### src/rtl/down_timer_pkg.sv
// Shared types and defaults for the down_timer block and its helpers.
package counter_pkg;

  localparam int unsigned DEFAULT_WIDTH = 8;

  typedef enum logic [1:0] {
    IDLE   = 2'd0,
    ARMED  = 2'd1,
    RUN    = 2'd2,
    PAUSED = 2'd3
  } timer_state_t;

endpackage : counter_pkg

### src/rtl/down_timer_if.sv
// Load/control/status bundle of the down_timer; master drives the controls, slave is the timer.
interface down_timer_if
  import counter_pkg::*;
#(
  parameter int unsigned WIDTH = DEFAULT_WIDTH
);

  logic             load_valid;
  logic [WIDTH-1:0] load_value;
  logic             load_ready;
  logic             start;
  logic             stop;
  logic             auto_reload;
  logic [WIDTH-1:0] count;
  logic             busy;
  logic             tc_pulse;
  logic [WIDTH-1:0] tc_events;

  modport master (
    output load_valid, load_value, start, stop, auto_reload,
    input  load_ready, count, busy, tc_pulse, tc_events
  );

  modport slave (
    input  load_valid, load_value, start, stop, auto_reload,
    output load_ready, count, busy, tc_pulse, tc_events
  );

endinterface : down_timer_if

### src/rtl/down_timer_sat_counter.sv
// Saturating event counter: clear wins over inc, and the value sticks at all-ones.
module sat_counter
  import counter_pkg::*;
#(
  parameter int unsigned WIDTH = DEFAULT_WIDTH
) (
  input  logic             clk,
  input  logic             rst_n,
  input  logic             clear,
  input  logic             inc,
  output logic [WIDTH-1:0] value
);

  logic [WIDTH-1:0] value_q, value_d;

  // NOTE: every always_comb output gets a default first so no path leaves it unassigned (no latch).
  always_comb begin
    value_d = value_q;
    if (clear) begin
      value_d = '0;
    end else if (inc && (value_q != '1)) begin
      value_d = value_q + WIDTH'(1);
    end
  end

  // NOTE: sequential state uses non-blocking assignments only, so all flops update together.
  always_ff @(posedge clk) begin
    if (!rst_n) begin
      value_q <= '0;
    end else begin
      value_q <= value_d;
    end
  end

  assign value = value_q;

endmodule : sat_counter

### src/rtl/down_timer.sv
// Loadable down-counter with run/pause control, optional auto-reload and terminal-count reporting.
module down_timer
  import counter_pkg::*;
#(
  parameter int unsigned WIDTH = DEFAULT_WIDTH
) (
  input  logic          clk,
  input  logic          rst_n,
  down_timer_if.slave   bus
);

  timer_state_t     state_q, state_d;
  logic [WIDTH-1:0] count_q, count_d;
  logic [WIDTH-1:0] reload_q, reload_d;
  logic             tc_q, tc_d;
  logic             load_acc;

  always_ff @(posedge clk) begin
    if (!rst_n) begin
      state_q  <= IDLE;
      count_q  <= '0;
      reload_q <= '0;
      tc_q     <= 1'b0;
    end else begin
      state_q  <= state_d;
      count_q  <= count_d;
      reload_q <= reload_d;
      tc_q     <= tc_d;
    end
  end

  // An accepted load overrides start/stop in every state that can take one.
  always_comb begin
    state_d  = state_q;
    count_d  = count_q;
    reload_d = reload_q;
    tc_d     = 1'b0;
    load_acc = bus.load_valid && (state_q != RUN);

    if (load_acc) begin
      state_d  = ARMED;
      count_d  = bus.load_value;
      reload_d = bus.load_value;
    end else begin
      unique case (state_q)
        IDLE: ;
        ARMED, PAUSED: begin
          if (bus.stop) begin
            state_d = IDLE;
            count_d = '0;
          end else if (bus.start) begin
            state_d = RUN;
          end
        end
        RUN: begin
          if (bus.stop) begin
            state_d = PAUSED;
          end else if (count_q == '0) begin
            tc_d = 1'b1;
            if (bus.auto_reload) begin
              count_d = reload_q;
            end else begin
              state_d = IDLE;
            end
          end else begin
            count_d = count_q - WIDTH'(1);
          end
        end
        default: state_d = IDLE;
      endcase
    end
  end

  always_comb begin
    bus.busy       = (state_q == RUN);
    bus.load_ready = (state_q != RUN);
    bus.count      = count_q;
    bus.tc_pulse   = tc_q;
  end

  sat_counter #(
    .WIDTH (WIDTH)
  ) u_tc_events (
    .clk   (clk),
    .rst_n (rst_n),
    .clear (load_acc),
    .inc   (tc_d),
    .value (bus.tc_events)
  );

endmodule : down_timer
### src/flat_wrapper.sv
// flat-port wrapper written by rule: the top's interface ports become plain ports
module down_timer_flat import counter_pkg::*;
#(
  parameter int unsigned WIDTH = DEFAULT_WIDTH
)
  (clk, rst_n, bus_load_valid, bus_load_value, bus_start, bus_stop, bus_auto_reload, bus_load_ready, bus_count, bus_busy, bus_tc_pulse, bus_tc_events);
  down_timer_if #(.WIDTH(WIDTH)) bus_i ();
  input  logic clk;
  input  logic rst_n;
  input wire logic [$bits(bus_i.load_valid)-1:0] bus_load_valid;
  input wire logic [$bits(bus_i.load_value)-1:0] bus_load_value;
  input wire logic [$bits(bus_i.start)-1:0] bus_start;
  input wire logic [$bits(bus_i.stop)-1:0] bus_stop;
  input wire logic [$bits(bus_i.auto_reload)-1:0] bus_auto_reload;
  output wire logic [$bits(bus_i.load_ready)-1:0] bus_load_ready;
  output wire logic [$bits(bus_i.count)-1:0] bus_count;
  output wire logic [$bits(bus_i.busy)-1:0] bus_busy;
  output wire logic [$bits(bus_i.tc_pulse)-1:0] bus_tc_pulse;
  output wire logic [$bits(bus_i.tc_events)-1:0] bus_tc_events;
  assign bus_i.load_valid = bus_load_valid;
  assign bus_i.load_value = bus_load_value;
  assign bus_i.start = bus_start;
  assign bus_i.stop = bus_stop;
  assign bus_i.auto_reload = bus_auto_reload;
  assign bus_load_ready = bus_i.load_ready;
  assign bus_count = bus_i.count;
  assign bus_busy = bus_i.busy;
  assign bus_tc_pulse = bus_i.tc_pulse;
  assign bus_tc_events = bus_i.tc_events;
  down_timer #(.WIDTH(WIDTH)) u_core (.clk(clk), .rst_n(rst_n), .bus(bus_i));
endmodule
### config.mk
export PLATFORM = ihp-sg13g2
export DESIGN_NAME = down_timer_flat
export DESIGN_NICKNAME = d
export VERILOG_FILES = /design/src/rtl/down_timer_pkg.sv /design/src/rtl/down_timer_if.sv /design/src/rtl/down_timer_sat_counter.sv /design/src/rtl/down_timer.sv /design/src/flat_wrapper.sv
export SDC_FILE = /design/constraint.sdc
export NUM_CORES = 1
export LEC_CHECK = 0
export BUFFER_PORTS_ARGS = -buffer_cell sg13g2_buf_2
export CAP_MARGIN = 20
export CELL_PAD_IN_SITES_DETAIL_PLACEMENT = 2
export CELL_PAD_IN_SITES_GLOBAL_PLACEMENT = 2
export CORE_AREA = 17 17 104 107
export CTS_CLUSTER_DIAMETER = 80
export CTS_CLUSTER_SIZE = 8
export DETAILED_ROUTE_END_ITERATION = 12
export DIE_AREA = 0 0 121 124
export PLACE_DENSITY = 0.93
export SETUP_SLACK_MARGIN = 0.1
export SYNTH_ARGS = -nofsm -noshare
export SYNTH_HDL_FRONTEND = slang
export SYNTH_HIERARCHICAL = 1
export SYNTH_SLANG_ARGS = --single-unit
### constraint.sdc
create_clock -name clk -period 3.4 [get_ports clk]
set_clock_uncertainty 0.1 [all_clocks]
set_input_delay 0.68 -clock clk [delete_from_list [all_inputs] [get_ports clk]]
set_output_delay 0.68 -clock clk [all_outputs]
set_load 0.05 [all_outputs]
==> reports/metrics.csv <==
stage,metric,value,unit
run_status,run_status,completed,
timing,timing.fmax,0.522,GHz
clocking,cts_hold_buf,0,
timing,setup_ws,1.48,ns
setup_path,critPathLaunchType,flip-flop,
power,ir_worst_vdd,1730,uV
floorplanning,effective_utilization_at_floorplan,38.4,%
floorplanning,rows,23,
detailed_routing,metal2Wirelength,3620,um
power,clock_power_share,17.8,%
synthesis,synthTopCellsByArea,"sg13g2_dfrbpq_1, sg13g2_mux2_1, sg13g2_a21oi_1",
run,cap_violations,0,
detailed_routing,route.antenna.remaining_nets,0,
floorplanning,core_area,7510,sq um
synthesis,synthFlopType,sg13g2_dfrbpq_1,
synthesis,netlist_area_before_placement,2880,sq um
timing,timing_hold_violations_final,0,
timing,finalSetupViolations,0,
synthesis,cell_taking_the_most_area_after_synthesis,sg13g2_dfrbpq_1,
layout,finalCoreUtilization,44.5,%
global_routing,grt_most_used_layer,Metal2,
global_routing,grt_start_max_net_pins,9,
global_routing,grt_metal3_use,8.89,%
layout,finalNetCount,250,
timing,worst_slew_pin_slew,0.306,ns
global_routing,grt_overflow,0,
synthesis,synthMostInstantiatedCell,sg13g2_dfrbpq_1,
synthesis,synthDistinctLibCells,29,
power,power_switching,0.150,mW
timing,fanout_violations,0,
timing,period_needed,1.92,ns
clocking,htree_levels,2,
detailed_routing,drt_iter0_markers,66,
floorplanning,die_area,15000,sq um
place,buffers_added_on_ports,32,
floorplanning,die-height,124,um
setup_path,worstSetupPathType,flip-flop to output pin,
power,internal_power,0.547,mW
power,p_sw_share,21.5,%
clocking,post-cts-setup-buffer-count,0,
place,place_hpwl,4860,um
global_routing,metal2_usage,15.2,%
timing,rsz0062_at_grt,false,
synthesis,proportion_of_synthesized_chip_area_in_sequential_cells,45.9,%
power,sequentialPowerShare,65.8,%
timing,period_share,56.4,%
global_routing,grt_pass1_wl,9860,um
clocking,clk-insertion-delay-late,0.20,ns
clocking,cts_resized,0,
place,detailedPlace.worstSlack,1.54,ns
worst_hold_path,hold_class,flip-flop to flip-flop,
detailed_routing,metal4RoutedLength,39,um
synthesis,synth_common_cells,"sg13g2_dfrbpq_1, sg13g2_a21oi_1, sg13g2_and2_1",
setup_path,worst_ep_arrival,1.14,ns
power,total_leakage_power,264,nW
place,routability_congestion,0.467,
global_routing,grtUsageTotal,5.87,%
floorplanning,die_width,121,um
setup_path,cp.required,2.62,ns
synthesis,yosys.area.top_type_share,45.9,%
layout,layout-drive-gt1-share,17.0,%
detailed_routing,detail_route.drc_violations,0,
detailed_routing,avgRoutedWirePerCell,26.7,um
clocking,cts.root.buffer_cell,sg13g2_buf_4,
layout,syn_to_layout_area_delta,16.0,%
synthesis,synth_area_per_cell,16.6,sq um
floorplanning,n_tap_cell,0,
clocking,clock_tree.buffer_depth,2,
timing,finalMaxSlewViolations,0,
clocking,tritoncts_buffer_count,5,
synthesis,synth_cells,174,
synthesis,synth-seq-cells,27,
timing,slew_headroom,87.8,%
detailed_routing,vias_per_cell,6.00,
setup_path,critPathMaxFanout,8,
power,power_density,209,nW/um^2
clocking,clk_pin_slew,0.05,ns
detailed_routing,route.vias.total,1410,
floorplanning,count_of_pins_on_the_block_boundary,33,
detailed_routing,metal3_wirelength,2620,um
clocking,numClockSinks,27,
setup_path,endpoint_kind,output pin,
power,comb_power_share,16.4,%
global_routing,metal4_usage,0,%
detailed_routing,dr.pass1.iters,4,
detailed_routing,detail_route.wirelength,6270,um
global_routing,antenna_violations_before_repair,0,
layout,antenna_cells,0,
synthesis,yosysWarningCount,5,
timing,totalNegativeSetupSlack,0,ns
clocking,cts_tree,done,
global_routing,first_global_vias,1518,
## power groups by stage
stage	Sequential (mW)	Combinational, mW	Clock, mW
floorplan	0.475	0.0749	0
CTS	0.459	0.114	0.129
global route	0.460	0.126	0.142
global placement	0.465	0.110	0
detailed placement	0.465	0.113	0
finish	0.459	0.114	0.124
## stage by stage
| stage | hold WS [ns] | std cells | area [sq um] | power [mW] |
|---|---|---|---|---|
| floorplan | 0.199 | 199 | 3060 | 0.550 |
| global placement | 0.226 | 229 | 3270 | 0.575 |
| finish | 0.245 | 235 | 3340 | 0.697 |
| global route | 0.270 | 235 | 3340 | 0.728 |
| detailed placement | 0.231 | 229 | 3270 | 0.578 |
| CTS | 0.248 | 235 | 3340 | 0.702 |
## per-layer routing
metal	share of wire (%)	vias up
Metal3	42	18
Metal4	0.62	0
Metal5	0	-
Metal1	-	739
Metal2	58	653
## critical path: stages (launching register included)
cell	delay, ns
sg13g2_dfrbpq_1	0.22
sg13g2_nand2b_1	0.18
sg13g2_buf_1	0.17
sg13g2_inv_1	0.18
sg13g2_buf_2	0.20
## cell families after synthesis
family	count (synthesis)	synth area share, %
buffers and inverters	15	6.11
muxes	11	6.92
DFF	27	45.9
AOI/OAI and AO/OA	48	16.6
other	2	0.504
and+or+nand+nor	71	24.0
## layout by cell type, fill, tap and decap left out, drive strengths merged
master  count
a21o        4
a21oi      19
a221oi      2
a22oi       7
and2       18
and3        1
and4        2
buf        46
dfrbpq     27
inv         5
mux2       11
nand2       6
nand2b      6
nand3       2
nand4       4
nor2        8
nor2b       3
nor3       10
nor4        4
o21ai      16
or2         2
or3         3
or4         2
tiehi      27
## sequential cells by signal, indices dropped and copies added, names as in the netlist
| register | cells |
|---|---|
| u_core/bus.count | 8 |
| u_core/reload_q | 8 |
| u_core/u_tc_events/value | 8 |
| u_core/state_q | 2 |
| u_core/bus.tc_pulse | 1 |
## cell type report
cell class                 instances  area [sq um]
fill                             517          4170
inverter                           4          21.8
sequential                        27          1320
clock inverter                     1          5.44
multi-input combinational        130          1370
clock buffer                       5          72.6
tie                               27           196
timing repair buffer              41           356
## final timing paths
path | slack [ns] | endpoint | start | depth (start not counted)
min | 0.24 | u_core/u_tc_events/value[2]$_SDFFE_PP0P_ | u_core/u_tc_events/value[2]$_SDFFE_PP0P_ | 2
max | 1.48 | bus_busy | u_core/state_q[0]$_SDFFE_PN0P_ | 4
min reg2reg | 0.24 | u_core/u_tc_events/value[2]$_SDFFE_PP0P_ | u_core/u_tc_events/value[2]$_SDFFE_PP0P_ | 2
max reg2reg | 1.64 | u_core/u_tc_events/value[6]$_SDFFE_PP0P_ | u_core/bus.count[5]$_SDFFE_PN0P_ | 6
No activity file was read; power rests on OpenSTA's default activity.
